The PDK used here is IHP SG13G2 with a modified .lib file: the timing, capacitance and power values were changed, while the .lef, .gds and wire RC files are unchanged. All results below are for the modified .lib, and differ from what the original PDK gives.

File: config.mk
export PLATFORM = ihp-sg13g2
export DESIGN_NAME = pattern_match_periph
export DESIGN_NICKNAME = d
export VERILOG_FILES = /design/src/rtl/pattern_match_periph.sv
export SDC_FILE = /design/constraint.sdc
export NUM_CORES = 1
export LEC_CHECK = 0
export BUFFER_PORTS_ARGS = -buffer_cell sg13g2_buf_2
export CAP_MARGIN = 10
export CORE_ASPECT_RATIO = 0.9
export CORE_UTILIZATION = 48
export DETAILED_ROUTE_END_ITERATION = 12
export GPL_TIMING_DRIVEN = 0
export LIB_FILES = /design/modified/sg13g2_stdcell_typ_1p20V_25C.lib
export PLACE_DENSITY = 0.81
export SLEW_MARGIN = 20
export SYNTH_ARGS = -nofsm -noshare
export SYNTH_HDL_FRONTEND = slang
export SYNTH_SLANG_ARGS = --single-unit
File: constraint.sdc
create_clock -name clk -period 2.5 [get_ports clk]
set_clock_uncertainty 0.1 [all_clocks]
set_input_delay 0.125 -clock clk [delete_from_list [all_inputs] [get_ports clk]]
set_output_delay 0.125 -clock clk [all_outputs]
set_load 0.05 [all_outputs]
File: src/rtl/pattern_match_periph.sv
// rtl/pattern_match_periph.sv - memory-mapped pattern matcher with serial compare FSM
module pattern_match_periph #(
  parameter int PAT_MAX = 8,
  parameter int CNT_W   = 16
) (
  input  logic        clk,
  input  logic        reset,
  input  logic [31:0] daddr,
  input  logic [31:0] dwdata,
  input  logic [3:0]  dwe,
  output logic [31:0] drdata
);

  typedef enum logic {IDLE = 1'b0, CMP = 1'b1} state_t;

  localparam logic [3:0] PMAX = 4'(PAT_MAX);

  state_t state, state_nx;

  logic [7:0]       pat  [16];
  logic [7:0]       hist [16];
  logic [3:0]       pat_len, fill, k;
  logic [CNT_W-1:0] match_count;
  logic             match_flag, err;

  logic       cmd_ok, op_load, op_stream, op_clear;
  logic [3:0] fill_inc, pidx;
  logic       byte_eq, last;
  logic       busy, do_load, do_stream, start, step, hit, set_err;
  logic [31:0] status;
  logic       unused_bits;

  assign cmd_ok    = (dwe == 4'b1111);
  assign op_load   = cmd_ok && (dwdata[31:30] == 2'b01);
  assign op_stream = cmd_ok && (dwdata[31:30] == 2'b10);
  assign op_clear  = cmd_ok && (dwdata[31:30] == 2'b11);

  assign fill_inc = (fill == PMAX) ? fill : fill + 4'd1;
  // Newest history byte is compared against the last pattern byte first.
  assign pidx    = pat_len - 4'd1 - k;
  assign byte_eq = (hist[k] == pat[pidx]);
  assign last    = (k == pat_len - 4'd1);

  assign unused_bits = ^{daddr[31:3], daddr[1:0], dwdata[29:8]};

  always_ff @(posedge clk or posedge reset) begin
    if (reset) state <= IDLE;
    else       state <= state_nx;
  end

  always_comb begin
    state_nx = state;
    if (op_clear) begin
      state_nx = IDLE;
    end else begin
      case (state)
        IDLE:    if (start) state_nx = CMP;
        CMP:     if (!byte_eq || last) state_nx = IDLE;
        default: state_nx = IDLE;
      endcase
    end
  end

  always_comb begin
    busy      = (state == CMP);
    do_load   = 1'b0;
    do_stream = 1'b0;
    start     = 1'b0;
    step      = 1'b0;
    hit       = 1'b0;
    set_err   = 1'b0;
    if (!op_clear) begin
      case (state)
        IDLE: begin
          if (op_load) begin
            if (pat_len < PMAX) do_load = 1'b1;
            else                set_err = 1'b1;
          end
          if (op_stream) begin
            do_stream = 1'b1;
            start     = (pat_len != 4'd0) && (fill_inc >= pat_len);
          end
        end
        CMP: begin
          set_err = op_load || op_stream;
          step    = byte_eq && !last;
          hit     = byte_eq && last;
        end
        default: ;
      endcase
    end
  end

  // Byte storage is don't-care after reset/CLEAR, so it carries no reset.
  always_ff @(posedge clk) begin
    if (do_load) pat[pat_len] <= dwdata[7:0];
    if (do_stream) begin
      hist[0] <= dwdata[7:0];
      for (int i = 1; i < 16; i++) hist[i] <= hist[i-1];
    end
  end

  always_ff @(posedge clk or posedge reset) begin
    if (reset) begin
      pat_len     <= 4'd0;
      fill        <= 4'd0;
      k           <= 4'd0;
      match_count <= '0;
      match_flag  <= 1'b0;
      err         <= 1'b0;
    end else if (op_clear) begin
      pat_len     <= 4'd0;
      fill        <= 4'd0;
      k           <= 4'd0;
      match_count <= '0;
      match_flag  <= 1'b0;
      err         <= 1'b0;
    end else begin
      if (do_load) pat_len <= pat_len + 4'd1;
      if (do_stream) begin
        fill       <= fill_inc;
        match_flag <= 1'b0;
        k          <= 4'd0;
      end
      if (step) k <= k + 4'd1;
      if (hit) begin
        if (match_count != {CNT_W{1'b1}}) match_count <= match_count + CNT_W'(1);
        match_flag <= 1'b1;
      end
      if (set_err) err <= 1'b1;
    end
  end

  always_comb begin
    status            = 32'h0;
    status[31]        = busy;
    status[30]        = err;
    status[29]        = match_flag;
    status[23:20]     = pat_len;
    status[CNT_W-1:0] = match_count;
    drdata            = daddr[2] ? status : 32'h0;
  end

endmodule
File: ihp-sg13g2_excerpts/config.mk
# From ihp-sg13g2/config.mk (excerpt)
# The design's config.mk overrides what is set with ?=.
export DONT_USE_CELLS += \
sg13g2_lgcp_1 \
sg13g2_sighold \
sg13g2_slgcp_1 \
sg13g2_dfrbp_2
export IO_PLACER_V ?= Metal2
export IO_PLACER_H ?= Metal3
export CORE_MARGIN ?= 17.5
export PLACE_DENSITY ?= 0.65
export MIN_ROUTING_LAYER    ?= Metal2
export MAX_ROUTING_LAYER    ?= Metal5
File: ihp-sg13g2_excerpts/tech.lef
# From ihp-sg13g2/lef/sg13g2_tech.lef (excerpt)
LAYER Metal1
  TYPE ROUTING ;
  DIRECTION HORIZONTAL ;
  PITCH 0.42 ;
  WIDTH 0.16 ;
END Metal1
LAYER Metal2
  TYPE ROUTING ;
  DIRECTION VERTICAL ;
  PITCH 0.48 ;
  WIDTH 0.20 ;
END Metal2
LAYER Metal3
  TYPE ROUTING ;
  DIRECTION HORIZONTAL ;
  PITCH 0.42 ;
  WIDTH 0.20 ;
END Metal3
LAYER Metal4
  TYPE ROUTING ;
  DIRECTION VERTICAL ;
  PITCH 0.48 ;
  WIDTH 0.20 ;
END Metal4
LAYER Metal5
  TYPE ROUTING ;
  DIRECTION HORIZONTAL ;
  PITCH 0.42 ;
  WIDTH 0.20 ;
END Metal5
# From ihp-sg13g2/lef/sg13g2_stdcell.lef (excerpt)
SITE CoreSite
  CLASS CORE ;
  SIZE 0.48 BY 3.78 ;
END CoreSite
File: ihp-sg13g2_excerpts/setRC.tcl
# From ihp-sg13g2/setRC.tcl (excerpt)
# kohm/um and pF/um, for estimates until the routed wires are extracted.
set_layer_rc -layer Metal2 -resistance 2.53519E-03 -capacitance 1.69121E-04
set_layer_rc -layer Metal3 -resistance 1.54329E-03 -capacitance 1.82832E-04
set_layer_rc -layer Metal4 -resistance 6.31424E-04 -capacitance 1.66454E-04
set_layer_rc -layer Metal5 -resistance 6.84051E-04 -capacitance 8.57431E-05
set_wire_rc -signal -resistance 2.07259E-03 -capacitance 1.73072E-04
set_wire_rc -clock -resistance 2.48603E-03 -capacitance 1.44812E-04
File: ihp-sg13g2_excerpts/modified/cells.lib
/* Modified .lib (not the original IHP SG13G2 values) */
/* An excerpt, not the whole library; the values are the modified ones that the flow read. Cells:
   for some kinds of gate, the type with the most instances after synthesis. It also covers part of
   the worst setup path after synthesis. Some of that path's arcs have their delay table, with only
   the index points near the path's slews and loads. Where several tables fit an arc's edges, the
   slowest sets its delay; tables that set no delay on this path are left out. The other tables are
   samples, cut to their first index points. Everything else is left out. */
/* /design/modified/sg13g2_stdcell_typ_1p20V_25C.lib (modified) */
library (sg13g2_stdcell_typ_1p20V_25C) {
  delay_model : table_lookup;
  capacitive_load_unit (1,pf);
  leakage_power_unit : "1pW";
  time_unit : "1ns";
  voltage_unit : "1V";
  nom_voltage : 1.2;
  power_lut_template (POWER_7x7ds1) {
    variable_1 : input_transition_time;
    variable_2 : total_output_net_capacitance;
  }
  lu_table_template (TIMING_DELAY_7x7ds1) {
    variable_1 : input_net_transition;
    variable_2 : total_output_net_capacitance;
  }
  power_lut_template (passive_POWER_7x1ds1) {
    variable_1 : input_transition_time;
  }
  cell (sg13g2_a21oi_1) {
    area : 9.072;
    cell_leakage_power : 85.8578;
    pin (Y) {
      direction : "output";
      function : "!((A1*A2)+B1)";
    }
    pin (A1) {
      direction : "input";
      capacitance : 0.00319476;
    }
    pin (A2) {
      direction : "input";
      capacitance : 0.00323246;
    }
    pin (B1) {
      direction : "input";
      capacitance : 0.00305099;
    }
  }
  cell (sg13g2_a221oi_1) {
    area : 14.5152;
    pin (Y) {
      direction : "output";
      function : "!((A1*A2)+(B1*B2)+C1)";
      timing () {
        related_pin : "A2";
        timing_sense : negative_unate;
        timing_type : combinational;
        when : "(A1 * B1 * !B2 * !C1)";
        cell_rise (TIMING_DELAY_7x7ds1) {
          index_1 ("0.0186, 0.0966, 0.174");
          index_2 ("0.001, 0.0234");
          values ( \
            "0.0972692, 0.260989", \
            "0.122088, 0.286838", \
            "0.138949, 0.306042" \
          );
        }
      }
    }
    pin (A1) {
      direction : "input";
      capacitance : 0.00314454;
    }
    pin (A2) {
      direction : "input";
      capacitance : 0.00318262;
    }
    pin (B1) {
      direction : "input";
      capacitance : 0.0031;
    }
    pin (B2) {
      direction : "input";
      capacitance : 0.00320183;
    }
    pin (C1) {
      direction : "input";
      capacitance : 0.00302725;
    }
  }
  cell (sg13g2_and2_1) {
    area : 9.072;
    cell_leakage_power : 173.389;
    pin (X) {
      direction : "output";
      function : "(A*B)";
    }
    pin (A) {
      direction : "input";
      capacitance : 0.00289852;
    }
    pin (B) {
      direction : "input";
      capacitance : 0.00289118;
    }
  }
  cell (sg13g2_and3_1) {
    area : 12.7008;
    pin (X) {
      direction : "output";
      function : "(A*B*C)";
      timing () {
        related_pin : "A";
        timing_sense : positive_unate;
        timing_type : combinational;
        cell_rise (TIMING_DELAY_7x7ds1) {
          index_1 ("0.3294, 0.6408");
          index_2 ("0.001, 0.0234, 0.039");
          values ( \
            "0.226637, 0.328197, 0.384529", \
            "0.287067, 0.398117, 0.454589" \
          );
        }
      }
    }
    pin (A) {
      direction : "input";
      capacitance : 0.00289072;
    }
    pin (B) {
      direction : "input";
      capacitance : 0.00286643;
    }
    pin (C) {
      direction : "input";
      capacitance : 0.00287563;
    }
  }
  cell (sg13g2_buf_1) {
    area : 7.2576;
    cell_leakage_power : 130.174;
    pin (X) {
      direction : "output";
      function : "A";
      internal_power () {
        related_pin : "A";
        rise_power (POWER_7x7ds1) {
          index_1 ("0.0186, 0.0966");
          index_2 ("0.001, 0.0234");
          values ( \
            "0.00531441, 0.00569571", \
            "0.00506204, 0.00537457" \
          );
        }
      }
    }
    pin (A) {
      direction : "input";
      capacitance : 0.00221812;
    }
  }
  cell (sg13g2_buf_16) {
    area : 45.36;
    pin (X) {
      direction : "output";
      function : "A";
      timing () {
        related_pin : "A";
        timing_sense : positive_unate;
        timing_type : combinational;
        cell_fall (TIMING_DELAY_7x7ds1) {
          index_1 ("0.0186, 0.0966");
          index_2 ("0.001, 0.3744");
          values ( \
            "0.052392, 0.107535", \
            "0.0831303, 0.139347" \
          );
        }
      }
    }
    pin (A) {
      direction : "input";
      capacitance : 0.0167089;
    }
  }
  cell (sg13g2_dfrbpq_1) {
    area : 48.9888;
    cell_leakage_power : 643.25;
    pin (Q) {
      direction : "output";
      function : "IQ";
      timing () {
        related_pin : "CLK";
        timing_sense : non_unate;
        timing_type : rising_edge;
        cell_fall (TIMING_DELAY_7x7ds1) {
          index_1 ("0.0186, 0.0966, 0.174");
          index_2 ("0.001, 0.0234");
          values ( \
            "0.231428, 0.313677", \
            "0.287841, 0.370279", \
            "0.325766, 0.40816" \
          );
        }
      }
    }
    pin (CLK) {
      direction : "input";
      capacitance : 0.0025758;
      internal_power () {
        rise_power (passive_POWER_7x1ds1) {
          index_1 ("0.0186, 0.0966, 0.174");
          values ( \
            "0.00916884, 0.00884821, 0.00887013" \
          );
        }
      }
    }
    pin (D) {
      direction : "input";
      capacitance : 0.00132025;
    }
    pin (RESET_B) {
      direction : "input";
      capacitance : 0.00473059;
    }
    ff (IQ,IQN) {
      clear : "RESET_B'";
      clocked_on : "CLK";
      next_state : "D";
    }
  }
  cell (sg13g2_inv_1) {
    area : 5.4432;
    cell_leakage_power : 71.8236;
    pin (Y) {
      direction : "output";
      function : "!(A)";
      timing () {
        related_pin : "A";
        timing_sense : negative_unate;
        timing_type : combinational;
        cell_rise (TIMING_DELAY_7x7ds1) {
          index_1 ("0.0186, 0.0966, 0.174");
          index_2 ("0.001, 0.0234");
          values ( \
            "0.0259115, 0.10697", \
            "0.0501901, 0.160498", \
            "0.0623187, 0.202898" \
          );
        }
      }
    }
    pin (A) {
      direction : "input";
      capacitance : 0.00346961;
    }
  }
  cell (sg13g2_mux2_1) {
    area : 18.144;
    cell_leakage_power : 310.387;
    pin (X) {
      direction : "output";
      function : "(!S*A0)+(S*A1)";
      timing () {
        related_pin : "S";
        timing_sense : negative_unate;
        timing_type : combinational;
        when : "(A0 * !A1)";
        cell_fall (TIMING_DELAY_7x7ds1) {
          index_1 ("0.0186, 0.0966");
          index_2 ("0.001, 0.0234");
          values ( \
            "0.137221, 0.202637", \
            "0.170272, 0.235617" \
          );
        }
      }
      internal_power () {
        related_pin : "S";
        rise_power (POWER_7x7ds1) {
          index_1 ("0.0186, 0.0966, 0.174");
          index_2 ("0.001, 0.0234");
          values ( \
            "0.00499222, 0.00520155", \
            "0.00494199, 0.0051407", \
            "0.00492483, 0.0050846" \
          );
        }
      }
    }
    pin (A0) {
      direction : "input";
      capacitance : 0.00364252;
    }
    pin (A1) {
      direction : "input";
      capacitance : 0.00377884;
    }
    pin (S) {
      direction : "input";
      capacitance : 0.00661591;
    }
  }
  cell (sg13g2_nand2_1) {
    area : 7.2576;
    cell_leakage_power : 52.8096;
    pin (Y) {
      direction : "output";
      function : "!(A*B)";
      timing () {
        related_pin : "A";
        timing_sense : negative_unate;
        timing_type : combinational;
        cell_rise (TIMING_DELAY_7x7ds1) {
          index_1 ("0.0186, 0.0966, 0.174");
          index_2 ("0.001, 0.0234, 0.039");
          values ( \
            "0.0188559, 0.072094, 0.10798", \
            "0.0362756, 0.107496, 0.144662", \
            "0.0449688, 0.135546, 0.17715" \
          );
        }
      }
    }
    pin (A) {
      direction : "input";
      capacitance : 0.00334768;
    }
    pin (B) {
      direction : "input";
      capacitance : 0.00345462;
    }
  }
  cell (sg13g2_nor2_1) {
    area : 7.2576;
    cell_leakage_power : 70.485;
    pin (Y) {
      direction : "output";
      function : "!(A+B)";
    }
    pin (A) {
      direction : "input";
      capacitance : 0.00294946;
    }
    pin (B) {
      direction : "input";
      capacitance : 0.00283149;
    }
  }
  cell (sg13g2_nor4_2) {
    area : 21.7728;
    pin (Y) {
      direction : "output";
      function : "!(A+B+C+D)";
      timing () {
        related_pin : "C";
        timing_sense : negative_unate;
        timing_type : combinational;
        cell_rise (TIMING_DELAY_7x7ds1) {
          index_1 ("0.0186, 0.0966");
          index_2 ("0.001, 0.0468");
          values ( \
            "0.123511, 0.494783", \
            "0.155473, 0.530049" \
          );
        }
      }
    }
    pin (A) {
      direction : "input";
      capacitance : 0.00558611;
    }
    pin (B) {
      direction : "input";
      capacitance : 0.00554565;
    }
    pin (C) {
      direction : "input";
      capacitance : 0.0055019;
    }
    pin (D) {
      direction : "input";
      capacitance : 0.00536795;
    }
  }
  cell (sg13g2_o21ai_1) {
    area : 9.072;
    cell_leakage_power : 141.837;
    pin (Y) {
      direction : "output";
      function : "!((A1+A2)*B1)";
      timing () {
        related_pin : "A1";
        timing_sense : negative_unate;
        timing_type : combinational;
        cell_rise (TIMING_DELAY_7x7ds1) {
          index_1 ("0.0186, 0.0966, 0.174");
          index_2 ("0.001, 0.0234, 0.039");
          values ( \
            "0.100262, 0.33544, 0.496476", \
            "0.143022, 0.384048, 0.545508", \
            "0.170826, 0.425647, 0.587699" \
          );
        }
      }
    }
    pin (A1) {
      direction : "input";
      capacitance : 0.00374242;
    }
    pin (A2) {
      direction : "input";
      capacitance : 0.00370807;
    }
    pin (B1) {
      direction : "input";
      capacitance : 0.00356269;
    }
  }
  cell (sg13g2_or2_1) {
    area : 9.072;
    cell_leakage_power : 106.852;
    pin (X) {
      direction : "output";
      function : "(A+B)";
    }
    pin (A) {
      direction : "input";
      capacitance : 0.0033575;
    }
    pin (B) {
      direction : "input";
      capacitance : 0.00312408;
    }
  }
  cell (sg13g2_or3_2) {
    area : 14.5152;
    pin (X) {
      direction : "output";
      function : "(A+B+C)";
      timing () {
        related_pin : "B";
        timing_sense : positive_unate;
        timing_type : combinational;
        cell_rise (TIMING_DELAY_7x7ds1) {
          index_1 ("0.0966, 0.174");
          index_2 ("0.001, 0.0468");
          values ( \
            "0.0912976, 0.150095", \
            "0.11499, 0.17563" \
          );
        }
      }
    }
    pin (A) {
      direction : "input";
      capacitance : 0.00351654;
    }
    pin (B) {
      direction : "input";
      capacitance : 0.00342929;
    }
    pin (C) {
      direction : "input";
      capacitance : 0.00325953;
    }
  }
  cell (sg13g2_tiehi) {
    area : 7.2576;
    cell_leakage_power : 62.1307;
    pin (L_HI) {
      direction : "output";
      function : "1";
    }
  }
  cell (sg13g2_xnor2_1) {
    area : 14.5152;
    cell_leakage_power : 167.5;
    pin (Y) {
      direction : "output";
      function : "!(A^B)";
      timing () {
        related_pin : "B";
        timing_sense : non_unate;
        timing_type : combinational;
        cell_rise (TIMING_DELAY_7x7ds1) {
          index_1 ("0.0966, 0.174, 0.3294");
          index_2 ("0.0234, 0.039");
          values ( \
            "0.268117, 0.380105", \
            "0.310616, 0.423806", \
            "0.385018, 0.508655" \
          );
        }
      }
    }
    pin (A) {
      direction : "input";
      capacitance : 0.00747698;
    }
    pin (B) {
      direction : "input";
      capacitance : 0.00676745;
    }
  }
}
The following results are with the modified .lib, not the original.
* The excerpt's cells in the synthesized netlist
** Instances and area
- dfrbpq_1 :: number 223, area of all instances 10924.5 um2
- mux2_1 :: number 212, area of all instances 3846.5 um2
- buf_1 :: number 73, area of all instances 529.8 um2
- nand2_1 :: number 57, area of all instances 413.7 um2
- and2_1 :: number 52, area of all instances 471.7 um2
- nor2_1 :: number 38, area of all instances 275.8 um2
- inv_1 :: number 38, area of all instances 206.8 um2
- o21ai_1 :: number 29, area of all instances 263.1 um2
- a21oi_1 :: number 18, area of all instances 163.3 um2
- xnor2_1 :: number 13, area of all instances 188.7 um2
- and3_1 :: number 11, area of all instances 139.7 um2
- a221oi_1 :: number 7, area of all instances 101.6 um2
- nor4_2 :: number 5, area of all instances 108.9 um2
- or2_1 :: number 3, area of all instances 27.2 um2
- buf_16 :: number 2, area of all instances 90.7 um2
- or3_2 :: number 2, area of all instances 29.0 um2
- tiehi :: number 1, area of all instances 7.3 um2
- other types (19) :: number 181, area of all instances 3193.0 um2
- all cells :: number 965, area of all instances 20981.4 um2

* Cell delays on the worst setup path before layout
OpenSTA, ideal clock, no wires.
** Start of the path
- Path type :: reg-to-reg
- Launch clock arrival :: 0.0000 ns
** Arc by arc
- dfrbpq_1 :: timing arc CLK to Q, edges rise to fall, slew at the input 0.0000 ns, load 0.0164 pF, cell delay 0.2746 ns
- buf_16 :: timing arc A to X, edges fall to fall, slew at the input 0.0881 ns, load 0.0260 pF, cell delay 0.0835 ns
- nor2b_2 :: timing arc B_N to Y, edges fall to fall, slew at the input 0.0193 ns, load 0.0082 pF, cell delay 0.1078 ns
- buf_8 :: timing arc A to X, edges fall to fall, slew at the input 0.0414 ns, load 0.0336 pF, cell delay 0.0709 ns
- a221oi_1 :: timing arc A2 to Y, edges fall to rise, slew at the input 0.0239 ns, load 0.0169 pF, cell delay 0.2150 ns
- xnor2_1 :: timing arc B to Y, edges rise to rise, slew at the input 0.2273 ns, load 0.0351 pF, cell delay 0.4239 ns
- and3_1 :: timing arc A to X, edges rise to rise, slew at the input 0.4198 ns, load 0.0094 pF, cell delay 0.2834 ns
- nor2_2 :: timing arc A to Y, edges rise to fall, slew at the input 0.0847 ns, load 0.0055 pF, cell delay 0.0718 ns
- nor4_2 :: timing arc C to Y, edges fall to rise, slew at the input 0.0438 ns, load 0.0035 pF, cell delay 0.1540 ns
- or3_2 :: timing arc B to X, edges rise to rise, slew at the input 0.1340 ns, load 0.0095 pF, cell delay 0.1138 ns
- and3_1 :: timing arc C to X, edges rise to rise, slew at the input 0.0303 ns, load 0.0085 pF, cell delay 0.1685 ns
- buf_8 :: timing arc A to X, edges rise to rise, slew at the input 0.0680 ns, load 0.0395 pF, cell delay 0.0789 ns
- and4_1 :: timing arc B to X, edges rise to rise, slew at the input 0.0291 ns, load 0.0067 pF, cell delay 0.1938 ns
- mux2_1 :: timing arc S to X, edges rise to fall, slew at the input 0.0677 ns, load 0.0013 pF, cell delay 0.1590 ns
** At the end point
- Arrival time :: 2.3990 ns
- Data required time :: 2.2175 ns
- Slack :: -0.1815 ns

The following results are with the modified .lib, not the original.
==> impl_metrics.tcl <==
set metrics [dict create \
    status "finished with violations" \
    violations "setup timing" \
    dpl.hpwl_um 28960 \
    io_buffers 30 \
    fp.dieW_um 255.4 \
    final_nets 1461 \
    maxCapViolations 0 \
    rows 52 \
    ys.flop_type "dfrbpq_1" \
    nFillCells 1967 \
    metal4_length_um 3072 \
    syn2layout_area_growth_pct 25.54 \
    hold_buffers 0 \
    grt_pass1_wl_um 61160 \
    peakVddDrop_uv 11780 \
    gp_congestion 0.4504 \
    r2r_cells 23 \
    fmax_ghz 0.3609 \
    synth.avg_cell_area_sq_um 21.74 \
    tightestPinTransition_ns 0.4883 \
    period_needed_ns 2.771 \
    synth-seq-area-share_pct 52.07 \
    cts_buffers 33 \
    cts.sinks 223 \
    cts_tree "done" \
    slew_violations 0 \
    layout-drive-gt1-share_pct 12.73 \
    muxShareOfSynthArea_pct 26.51 \
    crit_path_start_kind "flop" \
    register_area_sq_mm 0.01094 \
    nWellTaps 0 \
    crit_fanout 8 \
    antenna_found_initial 0 \
    grt_pass1_vias 8509 \
    dpl_cell_area_sq_mm 0.02324 \
    cp.arrival_ns 2.72 \
    routed_wl_um 42250 \
    synth-compound-area-share_pct 3.233 \
    drv_fanout 0 \
    timing.final.ws_setup_ns -0.2707 \
    io_pins 102 \
    antenna_left 0 \
    wire_per_inst_um 30.40 \
    ys_ff_latch 223 \
    wl_metal2_um 21340 \
    synthCells 965 \
    clockBufferDepth 3 \
    clk_pin_slew_ns 0.02 \
    power.leakage_nw 1399 \
    hold_start "dwdata[1]" \
    total_power_mw 9.019 \
    holdWs_ns 0.01240 \
    grt_use_total_pct 8.743 \
    rsz0062_at_grt "yes" \
    timing.final.crit_share_pct 110.8 \
    hold_viol_final 0 \
    drt-pass1-iter-count 5 \
    coreArea_sq_mm 0.04321 \
    critPathKind "reg2reg" \
    drtIter0Drc 700 \
    via_count 8698 \
    cp-end-kind "flop" \
    r2r_slack_ns -0.27 \
    power_density_mw_per_mm2 342.4 \
    layout_commonest_cell "dfrbpq_1" \
    synth_comb_area_leader "multiplexers" \
    synth_xor_area_share_pct 1.314 \
    layout_common_cells "dfrbpq_1, mux2_1, tiehi" \
    hp-class "in2reg" \
    setup_viol 22 \
    synth_area_sq_mm 0.02098 \
    min_to "hist[0][1]" \
    grt_max_degree 9 \
    dieArea_sq_mm 0.05959 \
    vias_per_cell 6.258 \
    multi_input_area_sq_mm 0.009099 \
    dr_wl_metal3_um 17780 \
    required_ns 2.45 \
    r2r-start "k[1]" \
    cts_root_buf "buf_8" \
    die_h_um 233.3 \
    rr_endpoint "busy" \
    overflow 0 \
    postLayoutCellArea_sq_mm 0.02634 \
    hold_depth 2 \
    diodes 0 \
    htreeDepth 2 \
    max_slew_margin_pct 80.52 \
    synthDistinctLibCells 36 \
    yosys.area_share.simple_pct 11.82 \
    clock_latency_ns 0.24 \
    start_util_pct 48.56 \
    ys.warnings.count 2 \
    drc 0 \
]
==> repair_timing <==
action,4_1_cts,5_1_grt
pin swaps,32,44
gates resized for setup,97,46
setup endpoints to repair,22,28
setup buffers,48,51
==> kinds of logic after synthesis <==
| family | after synthesis |
|---|---|
| AO/OA/AOI/OAI | 67 |
| XOR/XNOR | 19 |
| buffers and inverters | 131 |
| flip-flops | 223 |
| multiplexers | 257 |
| other | 2 |
| AND/OR/NAND/NOR | 266 |
==> critical path, stage by stage, from the launching register on <==
cell,delay (ns)
dfrbpq_1,0.27
buf_2,0.10
buf_8,0.08
buf_8,0.08
xnor2_1,0.11
buf_2,0.09
buf_8,0.07
mux2_2,0.20
buf_1,0.07
a22oi_1,0.10
nand3_1,0.12
o21ai_1,0.11
buf_1,0.11
nor4_2,0.07
nor4_2,0.29
a21oi_2,0.14
buf_8,0.09
buf_16,0.06
buf_16,0.06
buf_16,0.06
buf_8,0.06
buf_16,0.05
nand3_1,0.04
nand2_1,0.06
==> power by group <==
part | internal (mW) | switching, mW
Combinational | 0.993 | 1.17
Sequential | 4.15 | 0.0863
Clock | 1.65 | 0.967
==> area by class of cell <==
class                           count  area share, %
Clock buffer                       34          5.304
Buffer                             89          3.830
Timing Repair Buffer              195          8.432
Sequential cell                   223          41.52
Multi-Input combinational cell    609          34.55
Tie cell                          201          5.538
Inverter                           39         0.8266
==> through the flow <==
stage	utilization [%]	std cells	TNS (ns)	setup slack (ns)
2_1_floorplan	-	1164	-1.114	-0.1306
3_3_place_gp	52.58	1194	-10.91	-0.5668
3_5_place_dp	53.77	1265	-31.44	-1.673
4_1_cts	59.18	1344	-2.068	-0.1273
5_1_grt	60.95	1390	-6.499	-0.3743
6_report	60.95	1390	-4.866	-0.2707
==> cell usage after synthesis (2+ instances only) <==
master / count / area [sq um]
nand2_1: 57 / 413.7
mux2_1: 212 / 3847
a22oi_1: 9 / 97.64
dfrbpq_1: 223 / 10920
buf_2: 13 / 117.9
and2_1: 52 / 471.7
nor2_1: 38 / 275.8
nor4_1: 6 / 65.32
nor4_2: 5 / 108.9
and4_1: 12 / 174.2
nor2b_1: 5 / 45.36
nand4_1: 19 / 206.8
inv_1: 38 / 206.8
xnor2_1: 13 / 188.7
mux4_1: 45 / 1715
buf_16: 2 / 90.72
a21o_1: 3 / 38.10
nor2_2: 2 / 21.77
or3_2: 2 / 29.03
buf_8: 4 / 94.35
buf_1: 73 / 529.8
and3_1: 11 / 139.7
nor3_1: 10 / 90.72
or2_1: 3 / 27.22
nand3b_1: 2 / 25.40
xor2_1: 6 / 87.09
nand2b_1: 10 / 90.72
nand3_1: 31 / 281.2
o21ai_1: 29 / 263.1
a21oi_1: 18 / 163.3
a221oi_1: 7 / 101.6
==> layer usage <==
layer / up-vias / GRT usage [%] / part of all wire (%)
Metal5: - / 0 / 0.13
Metal3: 421 / 13.79 / 42
Metal1: 4300 / - / -
Metal2: 3967 / 21.45 / 51
Metal4: 10 / 0.5609 / 7.3
==> how the worst max path moves through the flow <==
| stage | from | end | slack [ns] | depth (start not counted) |
|---|---|---|---|---|
| floorplan | pat_len[0] | match_count[11] | -0.13 | 13 |
| global placement | pat_len[2] | match_count[9] | -0.57 | 11 |
| detailed placement | k[0] | match_count[4] | -1.67 | 20 |
| CTS | pat_len[0] | match_count[4] | -0.13 | 19 |
| global route | pat_len[0] | k[2] | -0.37 | 14 |
| finish | k[1] | busy | -0.27 | 23 |
==> sequential cells by signal (all words and copies together) (netlist names) <==
name	cells
pat	64
k	4
err	1
fill	4
match_count	16
match_flag	1
pat_len	4
hist	128
busy	1
Note: power is estimated with default switching activity, not from simulation.
